**config.mk**
```make
export PLATFORM = asap7
export DESIGN_NAME = i_encoder_writer
export DESIGN_NICKNAME = d
export VERILOG_FILES = /design/src/rtl/i_encoder_writer.sv
export SDC_FILE = /design/constraint.sdc
export NUM_CORES = 1
export LEC_CHECK = 0
export BUFFER_PORTS_ARGS = -buffer_cell BUFx3_ASAP7_75t_R
export CORE_MARGIN = 0.5
export CORE_UTILIZATION = 40
export CORNER = BC
export CTS_BUF_LIST = BUFx4_ASAP7_75t_R
export CTS_CLUSTER_SIZE = 28
export DETAILED_ROUTE_END_ITERATION = 16
export HOLD_SLACK_MARGIN = 8.0
export PLACE_DENSITY = 0.71
export SLEW_MARGIN = 20
export SYNTH_ARGS = -nofsm -noshare
export SYNTH_HDL_FRONTEND = slang
export SYNTH_SLANG_ARGS = --single-unit
```
**constraint.sdc**
```tcl
# times in ps, capacitances in fF
create_clock -name clk -period 339 [get_ports clk]
set_clock_uncertainty 10 [all_clocks]
set_input_delay 16.95 -clock clk [delete_from_list [all_inputs] [get_ports clk]]
set_output_delay 16.95 -clock clk [all_outputs]
set_load 3 [all_outputs]
```
**src/rtl/i_encoder_writer.sv**
```systemverilog
// i_encoder_writer
//
// I-type instruction encoder and program-memory writer. Accepts one-hot
// I-type operation flags with rs/rt/imm fields over a valid/ready handshake,
// packs them into 32-bit MIPS words {opcode, rs, rt, imm} and writes them
// sequentially from BASE_ADDR through a write port with backpressure.
//
// Parameters:
//   BASE_ADDR  byte address of the first word written
//   DEPTH      number of words written before full
//
// Ports:
//   clk, rst       clock, synchronous active-high reset
//   clear          synchronous restart (rewind address, clear count and errors)
//   in_valid       request valid
//   in_ready       block can accept a request
//   op             one-hot op select (addi .. lui, bits 0..15)
//   rs, rt, imm    instruction fields
//   mem_we         memory write request
//   mem_addr       word-aligned byte address of the write
//   mem_wdata      encoded instruction word
//   mem_ready      memory accepts the write this cycle
//   full           DEPTH words have been written
//   err            sticky: at least one request had an invalid op
//   err_count      rejected requests, saturating at 255
//   word_count     words successfully written
//
// Build option:
//   I_ENC_FIELD_FIX_EN  when defined, bgez forces rt = 1 (REGIMM sub-code)
//                       and lui forces rs = 0.

module i_encoder_writer #(
    parameter logic [31:0] BASE_ADDR = 32'h0000_0000,
    parameter int unsigned DEPTH     = 256
) (
    input  logic                         clk,
    input  logic                         rst,
    input  logic                         clear,
    input  logic                         in_valid,
    output logic                         in_ready,
    input  logic [15:0]                  op,
    input  logic [4:0]                   rs,
    input  logic [4:0]                   rt,
    input  logic [15:0]                  imm,
    output logic                         mem_we,
    output logic [31:0]                  mem_addr,
    output logic [31:0]                  mem_wdata,
    input  logic                         mem_ready,
    output logic                         full,
    output logic                         err,
    output logic [7:0]                   err_count,
    output logic [$clog2(DEPTH+1)-1:0]   word_count
);

    localparam int unsigned CW = $clog2(DEPTH + 1);
    localparam logic [CW-1:0] DepthW = CW'(DEPTH);

    typedef enum logic [1:0] {
        StIdle,
        StWrite,
        StFull
    } state_e;

    state_e          state_q, state_d;
    logic [31:0]     wdata_q, wdata_d;
    logic [CW-1:0]   count_q, count_d;
    logic            err_q, err_d;
    logic [7:0]      errcnt_q, errcnt_d;

    // Encoder datapath
    logic [5:0]      opcode;
    logic            op_onehot;
    logic [4:0]      rs_eff;
    logic [4:0]      rt_eff;
    logic [31:0]     enc_word;
    logic [CW-1:0]   count_inc;

    always_comb begin
        opcode = 6'b000000;
        case (op)
            16'h0001: opcode = 6'b001000; // addi
            16'h0002: opcode = 6'b001001; // addiu
            16'h0004: opcode = 6'b001100; // andi
            16'h0008: opcode = 6'b001110; // xori
            16'h0010: opcode = 6'b001101; // ori
            16'h0020: opcode = 6'b000100; // beq
            16'h0040: opcode = 6'b000101; // bne
            16'h0080: opcode = 6'b000110; // blez
            16'h0100: opcode = 6'b000111; // bgtz
            16'h0200: opcode = 6'b000001; // bgez (REGIMM)
            16'h0400: opcode = 6'b100011; // lw
            16'h0800: opcode = 6'b101011; // sw
            16'h1000: opcode = 6'b100000; // lb
            16'h2000: opcode = 6'b101000; // sb
            16'h4000: opcode = 6'b001010; // slti
            16'h8000: opcode = 6'b001111; // lui
            default:  opcode = 6'b000000;
        endcase
    end

    // Exactly one bit set: non-zero and clearing the lowest set bit leaves zero.
    assign op_onehot = (op != 16'h0000) && ((op & (op - 16'h0001)) == 16'h0000);

    always_comb begin
        rs_eff = rs;
        rt_eff = rt;
`ifdef I_ENC_FIELD_FIX_EN
        if (op == 16'h0200) begin
            rt_eff = 5'b00001;
        end
        if (op == 16'h8000) begin
            rs_eff = 5'b00000;
        end
`else
        // Fields packed exactly as supplied.
`endif
    end

    assign enc_word  = {opcode, rs_eff, rt_eff, imm};
    assign count_inc = count_q + 1'b1;

    // Next-state logic
    always_comb begin
        state_d  = state_q;
        wdata_d  = wdata_q;
        count_d  = count_q;
        err_d    = err_q;
        errcnt_d = errcnt_q;

        if (clear) begin
            // Abandons any pending write; a same-cycle mem_ready is ignored.
            state_d  = StIdle;
            count_d  = '0;
            err_d    = 1'b0;
            errcnt_d = 8'd0;
        end else begin
            unique case (state_q)
                StIdle: begin
                    if (in_valid) begin
                        if (op_onehot) begin
                            wdata_d = enc_word;
                            state_d = StWrite;
                        end else begin
                            err_d = 1'b1;
                            if (errcnt_q != 8'hFF) begin
                                errcnt_d = errcnt_q + 8'd1;
                            end
                        end
                    end
                end
                StWrite: begin
                    if (mem_ready) begin
                        count_d = count_inc;
                        state_d = (count_inc == DepthW) ? StFull : StIdle;
                    end
                end
                StFull: begin
                    state_d = StFull;
                end
                default: begin
                    state_d = StIdle;
                end
            endcase
        end
    end

    always_ff @(posedge clk) begin
        if (rst) begin
            state_q  <= StIdle;
            wdata_q  <= 32'h0000_0000;
            count_q  <= '0;
            err_q    <= 1'b0;
            errcnt_q <= 8'd0;
        end else begin
            state_q  <= state_d;
            wdata_q  <= wdata_d;
            count_q  <= count_d;
            err_q    <= err_d;
            errcnt_q <= errcnt_d;
        end
    end

    // Outputs
    assign in_ready   = (state_q == StIdle) && !clear;
    assign mem_we     = (state_q == StWrite);
    assign full       = (state_q == StFull);
    // Count is frozen while in WRITE, so the address is stable for the whole write.
    assign mem_addr   = BASE_ADDR + (32'(count_q) << 2);
    assign mem_wdata  = wdata_q;
    assign err        = err_q;
    assign err_count  = errcnt_q;
    assign word_count = count_q;

endmodule

```
# Word-level counts from Yosys, hierarchy flattened
# Index checks and enable logic that the tools add are counted.
[totals]
reg_bits = 52
input_bits = 47
out_inout_bits = 85
wordCells = 52
[classes]
add_sub_neg = 3
eq_ne = 23
n_mux = 6
n_bitwise = 3
reduce_logical = 12
[ops]
columns = ["op", "count"]
rows = [
  ["6-bit case mux with 16 select lines", 1],
  ["16-bit AND", 1],
  ["16-bit by 1-bit equality test with 1-bit output, second input constant", 1],
  ["16-bit by 10-bit equality test with 1-bit output, second input constant", 1],
  ["16-bit by 11-bit equality test with 1-bit output, second input constant", 1],
  ["16-bit by 12-bit equality test with 1-bit output, second input constant", 1],
  ["16-bit by 13-bit equality test with 1-bit output, second input constant", 1],
  ["16-bit by 14-bit equality test with 1-bit output, second input constant", 1],
  ["16-bit by 15-bit equality test with 1-bit output, second input constant", 1],
  ["16-bit equality test, second input constant", 1],
  ["16-bit by 2-bit equality test with 1-bit output, second input constant", 1],
  ["16-bit by 3-bit equality test with 1-bit output, second input constant", 1],
  ["16-bit by 4-bit equality test with 1-bit output, second input constant", 1],
  ["16-bit by 5-bit equality test with 1-bit output, second input constant", 1],
  ["16-bit by 6-bit equality test with 1-bit output, second input constant", 1],
  ["16-bit by 7-bit equality test with 1-bit output, second input constant", 1],
  ["16-bit by 8-bit equality test with 1-bit output, second input constant", 1],
  ["16-bit by 9-bit equality test with 1-bit output, second input constant", 1],
  ["16-bit logical NOT", 1],
  ["16-bit nonzero test", 1],
  ["16-bit by 1-bit subtractor with 16-bit output, second input constant", 1],
  ["9-bit by 1-bit adder with 9-bit output, second input constant", 1],
  ["9-bit equality test, second input constant", 1],
  ["8-bit by 1-bit adder with 8-bit output, second input constant", 1],
  ["15 further kinds", 23],
]

# Logic depth before layout (Yosys ltp)
# Gate-level depths: netlist (run 1).
[logic_depth]
word_depth = 7
depth_mapped = 10
mapped_depth_nobuf = 6

# Worst setup path before layout (run 1)
# No wires, ideal clock.
[synth_path]
path_kind = "input to register"
start = "input op[9]"
end = "register wdata_q[10] (netlist: mem_wdata[10])"
setup_time_ps = 10.1
arrival_time_ps = 243.9
required_ps = 318.9
slack_ps = 74.9
stages = 9
path_buffers = 3
cell_sequence = "BUFx3 OR4x2 OR4x1 AO22x1 OR4x1 BUFx6f OR3x2 BUFx6f OA211x2"
[synth_between]
elab_chain_cells = 5
word_cells_on_any_way = 6
classes_between = "add/sub: 1; bitwise: 1; reduce/logical: 4"
[synth_lines]
columns = ["item", "line", "source"]
rows = [
  ["start: declaration", "41", "input logic [15:0] op,"],
  ["16-bit by 1-bit subtractor with 16-bit output", "102", "assign op_onehot = (op != 16'h0000) && ((op & (op - 16'h0001)) == 16'h0000);"],
  ["16-bit AND", "102", ""],
  ["16-bit logical NOT", "102", ""],
  ["1-bit logical AND (*)", "102", ""],
  ["4-bit AND reduction (no source line) (*)", "-", ""],
  ["end signal: assignment", "176", "wdata_q <= wdata_d;"],
  ["end: declaration", "65", "logic [31:0] wdata_q, wdata_d;"],
]
# Every way passes the cells marked *; elsewhere a longest branch is shown, timed or not.
# A chain may end at the register's enable or synchronous reset.

# Worst setup path in the final report (run 1)
[layout_path]
start = "register state_q[0]"
end = "register wdata_q[8] (netlist: mem_wdata[8])"
[layout_between]
elab_chain_cells = 2
[layout_lines]
columns = ["item", "line", "source"]
rows = [
  ["start: declaration", "64", "state_e state_q, state_d;"],
  ["start signal: assignment", "169", "state_q <= StIdle;"],
  ["start signal: assignment", "175", "state_q <= state_d;"],
  ["2-bit logical NOT", "137", "unique case (state_q)"],
  ["4-bit AND reduction (no source line)", "-", ""],
]
# Every way passes these cells.

==> qor.yml, run 1 <==
hold_path:
  holdPathEnd: "mem_wdata[31]"
  hold_depth: 4
  min-delay-start: "op[9]"
  hp-class: "input pin to register"
global_routing:
  grt_pass1_vias: 3834
  m2_usage_pct: 18.65
  busiest_layer: "M2"
  grt_pass1_wl_um: 1592
  use_m3_pct: 18.18
  overflow: 0
  grt_max_degree: 29
  grt.m4_usage_pct: 2.920
  track_usage_pct: 8.788
pwr:
  ir_worst_vdd_mv: 3.789
  pwr_density_cell_nw_per_um2: 6991
  p_leak_uw: 0.04027
synth:
  syn_inst: 376
  synthArstFlopShare_pct: 0
  synthesis.area_sq_um: 43.52
  ys_seq_area_share_pct: 34.17
  ys_types: 33
  synth_area_leaders: "DFFHQNx1 (34%), OA211x2 (8.0%), NAND2x1 (7.4%)"
  synth_seq_cells: 51
  netlist.top_cell.by_area: "DFFHQNx1"
  ys.flop_type: "DFFHQNx1"
  synth_top_area_share_pct: 34.17
  synth_area_per_cell_sq_um: 0.1157
  ys_warn_count: 1
sta:
  rsz0062_at_grt: "false"
  holdWs_ps: 10.76
  timing.fmax_ghz: 3.734
  slew_violations: 0
  timing_hold_violations_final: 0
  setup_slack_ps: 71.20
  tns_ps: 0
  setup_violations: 0
  slew-limit-headroom_pct: 65.77
  tightest_slew_ps: 109.5
  fin_crit_ps: 267.8
  post-route-period-util_pct: 79.00
floorplan:
  dieArea_sq_um: 130.6
  die_x_um: 11.43
  coreArea_sq_um: 106.4
  fp-row-count: 38
  die_h_um: 11.43
  io_pins: 132
  start_util_pct: 40.91
worst_setup_path:
  critPathMaxFanout: 27
  r2r-end: "mem_wdata[8]"
  worstPathRequired_ps: 366
  path_class: "register to register"
  cp-start-kind: "register"
  rr_worst_depth: 8
  cp-end-kind: "register"
  critPathLaunch: "state_q[0]"
  regToRegStartpoint: "state_q[0]"
  r2r_setup_slack_ps: 71
  arrival_ps: 295
cts:
  cts.root.buffer_cell: "BUFx4"
  cts_setup_buffers: 0
  postCtsResizedCells: 0
  htreeDepth: 2
  clkTransAtPathRegs_ps: 21
  clk_latency_ps: 43
  cts_buffers: 5
  cts.sinks: 51
  cts_tree: "built"
  clockBufferDepth: 2
  hold_buffers: 93
routing:
  m2_length_um: 339
  first_pass_iters: 4
  wl_m4_um: 76
  drt_iter0_drc: 56
  post_drt_wl_per_cell_um: 1.444
  antenna_left: 0
  drc: 0
  vias: 3807
  dr_wl_m3_um: 454
  vias_per_cell: 6.014
  drt-total-wl_um: 914
run:
  drv_cap: 0
final_layout:
  synthToLayoutAreaGrowth_pct: 36.92
  layout.nets: 603
  layoutNonFillerInstCount: 633
  antennaDiodeCount: 0
  drive_above_1_share_pct: 50.09
place:
  place_ws_ps: 61.45
  io_buffer_count: 107
  dpl.hpwl_um: 636.4
  dpl.cell_count: 532
  place_congestion: 0.5302
run_status:
  outcome: "finished clean"
## placed cells by master (no fill, tap or decap)
cell      Yosys  routed
BUFx2        43      93
NOR3x1        1       1
OR3x2         1       1
OR2x2         8       8
DFFHQNx1     51      51
OA21x2        8       8
AND4x1        5       5
INVx2         0       1
OA33x2        1       1
NOR2x1        6       6
OR5x1         6       6
AND2x2       10      10
TIELOx1       1      24
BUFx3         2     108
OAI22x1       1       1
AND5x1        1       1
AO21x1        8       8
XOR2x2        1       1
AOI21x1       5       5
NAND2x1      37      37
OR3x1        16      16
INVx1        67      67
NAND3x1       3       3
OR4x2         1       1
XNOR2x2       9       9
AOI211x1      2       2
OA211x2      30      30
BUFx6f        6       1
OAI21x1       7       7
OR4x1        17      17
BUFx4         0       7
AO22x1        1       1
AND3x1       17      17
AOI22x1       3       3
## layer usage
layer  vias to the layer above  share of wire [%]
M3                         240                 50
M5                           0                4.8
M1                        1554                  -
M2                        1939                 37
M4                          74                8.3
M7                           -                  0
M6                           0                  0
## cell families after synthesis
family                    count (synthesis)  synth area share (%)
xor gates and xnor gates                 10                 3.685
and+or+nand+nor                         129                 27.91
other                                     1                0.1005
buffers and inverters                   119                 16.62
DFF                                      51                 34.17
AOI/OAI and AO/OA                        66                 17.52
## registers in the layout, summed over array words and instances, names as in the netlist
register and cells:
word_count 9, err 1, state_q 2, mem_wdata 31, err_count 8
## worst max path at each step
stage,end,depth (start not counted)
after floorplan,mem_wdata[10],9
after global placement,mem_wdata[8],7
after detailed placement,mem_wdata[16],7
after CTS,mem_wdata[16],8
after global routing,mem_wdata[11],8
final,mem_wdata[8],8
## worst max-delay path, cell delays in order (launching register included)
cell and delay [ps]:
DFFHQNx1 49, AND3x1 38, AND2x2 23, OAI21x1 8
OR4x1 41, BUFx6f 27, NAND2x1 15, OA211x2 21
BUFx2 13
## synth_stat cells (all sizes together) (7+ instances only)
| cell | n |
|---|---|
| INV | 67 |
| BUF | 52 |
| AND2 | 10 |
| DFFHQN | 51 |
| OA21 | 8 |
| OR2 | 8 |
| OA211 | 30 |
| AND3 | 17 |
| OR4 | 18 |
| NAND2 | 37 |
| OR3 | 17 |
| AO21 | 8 |
| XNOR2 | 9 |
| OAI21 | 7 |
## final cells by class
cell class | count | area, sq um
clock buffers | 7 | 0.7144
well taps | 76 | 2.216
tie cells | 24 | 1.050
multi-input cells | 205 | 21.37
flip-flops and latches | 51 | 14.87
inverters | 67 | 2.931
repair buffers | 202 | 16.37
fillers | 571 | 46.79
clock inverters | 1 | 0.05832
## power breakdown
| part | switching, uW | internal (uW) | total [uW] |
|---|---|---|---|
| clock network | 70.7 | 50.5 | 121 |
| logic | 33.1 | 36.4 | 69.5 |
| registers | 0.340 | 225 | 226 |
## stage by stage
step                cell area [sq um]  util [%]  total power (uW)
finish                          59.59     56.02             416.6
global route                    59.59     56.02             427.0
CTS                             59.59     56.02             417.9
detailed placement              52.04     48.92             288.9
global placement                52.04     48.92             288.7
floorplan                       44.53         -             275.1
No activity file was read; power rests on OpenSTA's default activity.
==> run 2: changes to the inputs <==
==> constraint.sdc (replaced) <==
# times in ps, capacitances in fF
create_clock -name clk -period 265 [get_ports clk]
set_clock_uncertainty 10 [all_clocks]
set_input_delay 13.25 -clock clk [delete_from_list [all_inputs] [get_ports clk]]
set_output_delay 13.25 -clock clk [all_outputs]
set_load 3 [all_outputs]
==> run 2 against run 1 <==
Against the previous run:
- flip-flop and latch count stayed put
- core utilization is 0.32 points higher
- sequential share of layout area is 0.14 points lower
- first-iteration DRC count is 13% higher
- critical path depth is 1 higher
- critical path type unchanged
- largest power group unchanged
==> qor.yml, run 2 (synthesis results as in run 1) <==
cts:
  cts_buffers: 5  # unchanged
  cts_setup_buffers: 0  # unchanged
  htreeDepth: 2  # unchanged
  cts.sinks: 51  # unchanged
  clk_latency_ps: 43  # about the same
  cts_tree: "built"
  clkTransAtPathRegs_ps: 21  # about the same
  postCtsResizedCells: 0  # unchanged
  hold_buffers: 94  # +1.1%
  cts.root.buffer_cell: "BUFx4"
  clockBufferDepth: 2  # unchanged
global_routing:
  overflow: 0  # unchanged
  grt_pass1_vias: 3801  # -0.86%
  grt_pass1_wl_um: 1559  # -2.1%
  track_usage_pct: 8.578  # -0.21 points
  grt_max_degree: 29  # unchanged
floorplan:
  coreArea_sq_um: 106.4  # unchanged
  die_h_um: 11.43  # unchanged
  dieArea_sq_um: 130.6  # unchanged
  fp-row-count: 38  # unchanged
  io_pins: 132  # unchanged
  die_x_um: 11.43  # unchanged
  start_util_pct: 40.91  # unchanged
final_layout:
  layout_commonest_cell: "BUFx3"
  final_cell_mix: "BUFx3 (112), BUFx2 (94), INVx1 (67)"
  largest_register_ffs: 31  # unchanged
  antennaDiodeCount: 0  # unchanged
  synthToLayoutAreaGrowth_pct: 37.69
  layout.nets: 608  # +0.83%
  drive_above_1_share_pct: 50.53  # +0.44 points
routing:
  vias_per_cell: 5.882  # -2.2%
  post_drt_wl_per_cell_um: 1.428  # -1.1%
  m2_length_um: 348  # +2.7%
  antenna_left: 0  # unchanged
  drc: 0  # unchanged
  first_pass_iters: 2  # -2
  dr_wl_m3_um: 442  # -2.6%
  wl_m4_um: 76  # unchanged
  drt_iter0_drc: 63  # +13%
  vias: 3753  # -1.4%
  drt-total-wl_um: 911  # -0.33%
pwr:
  p_leak_uw: 0.04065  # +0.93%
  p_sw_uw: 136.3  # +31%
  ir_worst_vdd_mv: 4.565  # +20%
  pwr_density_cell_nw_per_um2: 8705  # +25%
  p_int_uw: 385.3  # +23%
  seqPwrFrac_pct: 55.4  # +1.2 points
  p_clk_share_pct: 27.4  # -1.7 points
  comb_power_share_pct: 17.2  # +0.5 points
  p_sw_share_pct: 26.13  # +1.1 points
place:
  place_congestion: 0.5271  # -0.58%
  place_ws_ps: 2.673  # -58.77 ps
  dpl.hpwl_um: 646.2  # +1.5%
  io_buffer_count: 107  # unchanged
sta:
  timing.fmax_ghz: 4.024  # +7.8%
  setup_slack_ps: 16.48  # -54.71 ps
  setup_violations: 0  # unchanged
  slew-limit-headroom_pct: 64.84  # -0.93 points
  timing_hold_violations_final: 0  # unchanged
  slew_violations: 0  # unchanged
  tightest_slew_ps: 112.5  # +2.985 ps
  tns_ps: 0  # unchanged
  fin_crit_ps: 248.5  # -19.29 ps
  rsz0062_at_grt: "false"
  post-route-period-util_pct: 93.78  # +15 points
run:
  drv_cap: 0  # unchanged
worst_setup_path:
  worstPathRequired_ps: 292  # -74 ps
  crit_top_cell: "BUFx2"
  path_buf_inv: 3  # +1
  r2r_setup_slack_ps: 16  # -55 ps
  cp-end-kind: "register"
  path_class: "register to register"
  crit_chain: "AND3x1, AND2x2, OAI21x1, OR4x1, BUFx6f, AOI21x1, BUFx2, OA21x2, BUFx2"
  slowest_delay_ps: 49  # about the same
  regToRegStartpoint: "state_q[0]"
  r2r-end: "mem_wdata[27]"
  cp-start-kind: "register"
  arrival_ps: 276  # -19 ps
  rr_worst_depth: 9  # +1
  cp_slowest_cell: "DFFHQNx1"
  critPathMaxFanout: 20  # -26%
  critPathTopFamily: "simple AND/OR/NAND/NOR gates"
hold_path:
  hp-class: "input pin to register"
  min-delay-start: "mem_ready"
  hold_depth: 5  # +1
  holdPathEnd: "state_q[1]"
run_status:
  outcome: "finished clean"
-- run 2: power groups by stage --
stage / clock, uW / combinational (uW) / sequential, uW
finish: 143 / 90.0 / 289
global route: 153 / 93.7 / 289
CTS: 145 / 89.6 / 289
detailed placement: 0 / 69.7 / 301
global placement: 0 / 69.5 / 301
floorplan: 0 / 51.2 / 301
-- run 2: cell type report --
type / count / area [sq um]
repair buffers: 207 / 16.80
fillers: 541 / 46.45
flip-flops and latches: 51 / 14.87
well taps: 76 / 2.216
tie cells: 24 / 1.050
inverters: 67 / 2.931
multi-input cells: 205 / 21.37
clock inverters: 3 / 0.1750
clock buffers: 5 / 0.5103
-- run 2: how the worst max path moves through the flow --
stage | depth (start not counted) | start | end | slack, ps
2_1_floorplan | 9 | op[9] | mem_wdata[10] | 5
3_3_place_gp | 7 | op[11] | mem_wdata[14] | 5
3_5_place_dp | 7 | op[8] | mem_wdata[15] | 3
4_1_cts | 9 | state_q[0] | mem_wdata[27] | 15
5_1_grt | 9 | state_q[0] | mem_wdata[27] | 8
6_report | 9 | state_q[0] | mem_wdata[27] | 16
-- run 2: per-layer routing --
| layer | track usage (%) | part of all wire, % |
|---|---|---|
| M4 | 2.709 | 8.3 |
| M6 | 0 | 0 |
| M5 | 3.174 | 4.8 |
| M3 | 17.69 | 49 |
| M2 | 18.25 | 38 |
| M7 | 0 | 0 |
-- run 2: worst reg2reg max path, stage by stage (launching register included) --
cell	delay, ps
DFFHQNx1	49
AND3x1	40
AND2x2	24
OAI21x1	8
OR4x1	34
BUFx6f	24
AOI21x1	13
BUFx2	14
OA21x2	15
BUFx2	12
-- run 2: per-stage QoR --
step | total power [uW] | util [%] | instances | instance area [sq um] | hold slack (ps)
2_1_floorplan | 352.0 | - | 399 | 44.53 | 8.084
3_3_place_gp | 370.4 | 49.25 | 536 | 52.39 | 24.09
3_5_place_dp | 370.6 | 49.25 | 536 | 52.39 | 24.30
4_1_cts | 523.6 | 56.33 | 638 | 59.92 | 9.384
5_1_grt | 535.3 | 56.33 | 638 | 59.92 | 10.12
6_report | 521.6 | 56.33 | 638 | 59.92 | 11.51
==> run 3: changes to the inputs <==
--- a/config.mk
+++ b/config.mk
@@ -5,7 +5,9 @@
 export SDC_FILE = /design/constraint.sdc
 export NUM_CORES = 1
 export LEC_CHECK = 0
+export ABC_CLOCK_PERIOD_IN_PS = 265
 export BUFFER_PORTS_ARGS = -buffer_cell BUFx3_ASAP7_75t_R
+export CORE_ASPECT_RATIO = 0.75
 export CORE_MARGIN = 0.5
 export CORE_UTILIZATION = 40
 export CORNER = BC
==> run 3 against run 2 <==
Against the previous run:
- power grew 3.3%
- core utilization shrank 0.45 points
- sequential share of layout area grew 0.097 points
- via count grew 0.48%
- cell area shrank 0.39%
- hold slack lost 2.1 ps
- register-to-register slack gained 15 ps
- cell count shrank 1.7%
==> qor.yml, run 3 (synthesis results as in run 1) <==
pwr:
  ir_worst_vdd_mv: 2.685  # -41%
  p_leak_uw: 0.04069  # about the same
  pwr_density_cell_nw_per_um2: 9025  # +3.7%
floorplan:
  fp-row-count: 33  # -13%
  io_pins: 132  # unchanged
  start_util_pct: 40.75  # -0.17 points
  dieArea_sq_um: 130.9  # +0.17%
  coreArea_sq_um: 106.8  # +0.41%
  die_x_um: 13.04  # +14%
  die_h_um: 10.03  # -12%
sta:
  setup_violations: 0  # unchanged
  timing_hold_violations_final: 0  # unchanged
  fin_crit_ps: 233.8  # -14.69 ps
  tns_ps: 0  # unchanged
  slew-limit-headroom_pct: 66.38  # +1.5 points
  slew_violations: 0  # unchanged
  post-route-period-util_pct: 88.23  # -5.5 points
  tightest_slew_ps: 107.6  # -4.911 ps
  rsz0062_at_grt: "false"
  timing.fmax_ghz: 4.277  # +6.3%
cts:
  hold_buffers: 92  # -2.1%
  cts_buffers: 5  # unchanged
  htreeDepth: 2  # unchanged
  clk_latency_ps: 44  # about the same
  cts_tree: "built"
  clockBufferDepth: 2  # unchanged
  clkTransAtPathRegs_ps: 23  # about the same
  cts_setup_buffers: 0  # unchanged
  cts.root.buffer_cell: "BUFx4"
  cts.sinks: 51  # unchanged
  postCtsResizedCells: 0  # unchanged
final_layout:
  final_util_pct: 55.88  # -0.45 points
  drive_above_1_share_pct: 50.45  # -0.088 points
  final_cell_mix: "BUFx3 (113), BUFx2 (92), INVx1 (67)"
  synthToLayoutAreaGrowth_pct: 37.15
  layout_commonest_cell: "BUFx3"
  largest_register_ffs: 31  # unchanged
  antennaDiodeCount: 0  # unchanged
  layout.nets: 607  # -0.16%
global_routing:
  grt_max_degree: 31  # +6.9%
  grt_pass1_vias: 3767  # -0.89%
  grt_pass1_wl_um: 1508  # -3.3%
  overflow: 0  # unchanged
  track_usage_pct: 8.699  # +0.12 points
worst_setup_path:
  rr_worst_depth: 8  # -1
  cp-start-kind: "register"
  arrival_ps: 261  # -15 ps
  slowest_delay_ps: 49  # about the same
  critPathTopFamily: "simple AND/OR/NAND/NOR gates"
  critPathLaunch: "state_q[0]"
  endpoint: "mem_wdata[6]"
  critPathMaxFanout: 30  # +50%
  worstPathRequired_ps: 292  # about the same
  regToRegStartpoint: "state_q[0]"
  cp_slowest_cell: "DFFHQNx1"
  cp.depth: 8  # -1
  cp-end-kind: "register"
  r2r-end: "mem_wdata[6]"
  crit_chain: "AND3x1, AND2x2, OAI21x1, OR4x1, BUFx6f, NAND2x1, OA211x2, BUFx2"
  r2r_setup_slack_ps: 31  # +15 ps
  path_class: "register to register"
  path_buf_inv: 2  # -1
routing:
  top_layer: "M5"
  drc: 0  # unchanged
  vias: 3771  # +0.48%
  drt_iter0_drc: 67  # +6.3%
  post_drt_wl_per_cell_um: 1.466  # +2.6%
  m2_length_um: 350  # +0.57%
  dr_wl_m3_um: 438  # -0.90%
  antenna_left: 0  # unchanged
  vias_per_cell: 6.014  # +2.2%
  wl_m4_um: 80  # +5.3%
  drt-total-wl_um: 919  # +0.88%
  first_pass_iters: 3  # +1
hold_path:
  hold_depth: 5  # unchanged
  hp-class: "input pin to register"
place:
  dpl.hpwl_um: 664.8  # +2.9%
  place_congestion: 0.5367  # +1.8%
  io_buffer_count: 107  # unchanged
run_status:
  outcome: "finished clean"
run:
  drv_cap: 0  # unchanged
-- run 3: layer usage --
layer / vias to the layer above / track usage, %
M6: 0 / 0
M3: 250 / 18.34
M5: 0 / 2.891
M1: 1562 / -
M2: 1876 / 18.73
M4: 83 / 2.184
M7: - / 0
-- run 3: per-stage QoR --
stage	hold WS (ps)	total power [uW]	instances	setup slack (ps)	area (sq um)
4_1_cts	8.429	539.8	627	35.87	59.69
3_3_place_gp	24.54	371.2	527	6.762	52.18
2_1_floorplan	8.084	352.0	399	4.640	44.53
6_report	9.393	538.7	627	31.18	59.69
3_5_place_dp	24.66	371.5	527	5.318	52.18
5_1_grt	8.802	550.1	627	26.53	59.69
-- run 3: area by class of cell --
| type | instances | area (sq um) |
|---|---|---|
| Timing Repair Buffer | 206 | 16.74 |
| Multi-Input combinational cell | 205 | 21.37 |
| Clock buffer | 5 | 0.5103 |
| Tie cell | 24 | 1.050 |
| Tap cell | 66 | 1.925 |
| Inverter | 67 | 2.931 |
| Fill cell | 582 | 47.12 |
| Sequential cell | 51 | 14.87 |
| Clock inverter | 3 | 0.2916 |
-- run 3: worst min-delay path by stage --
stage	start	end
after floorplan	rst	mem_wdata[26]
after global placement	rst	mem_wdata[27]
after detailed placement	mem_ready	state_q[0]
after CTS	op[0]	mem_wdata[28]
after global routing	mem_ready	state_q[1]
final	op[0]	mem_wdata[28]
-- run 3: power by group --
part	switching, uW	internal, uW
clock network	104	54.7
logic	42.7	48.0
registers	0.438	288
total	148	391
-- run 3: tightest hold or removal path, delay by kind of cell --
kind | cells | cell delay (ps)
compound gates | 1 | 16
buf+inv | 2 | 26
simple gates | 2 | 21
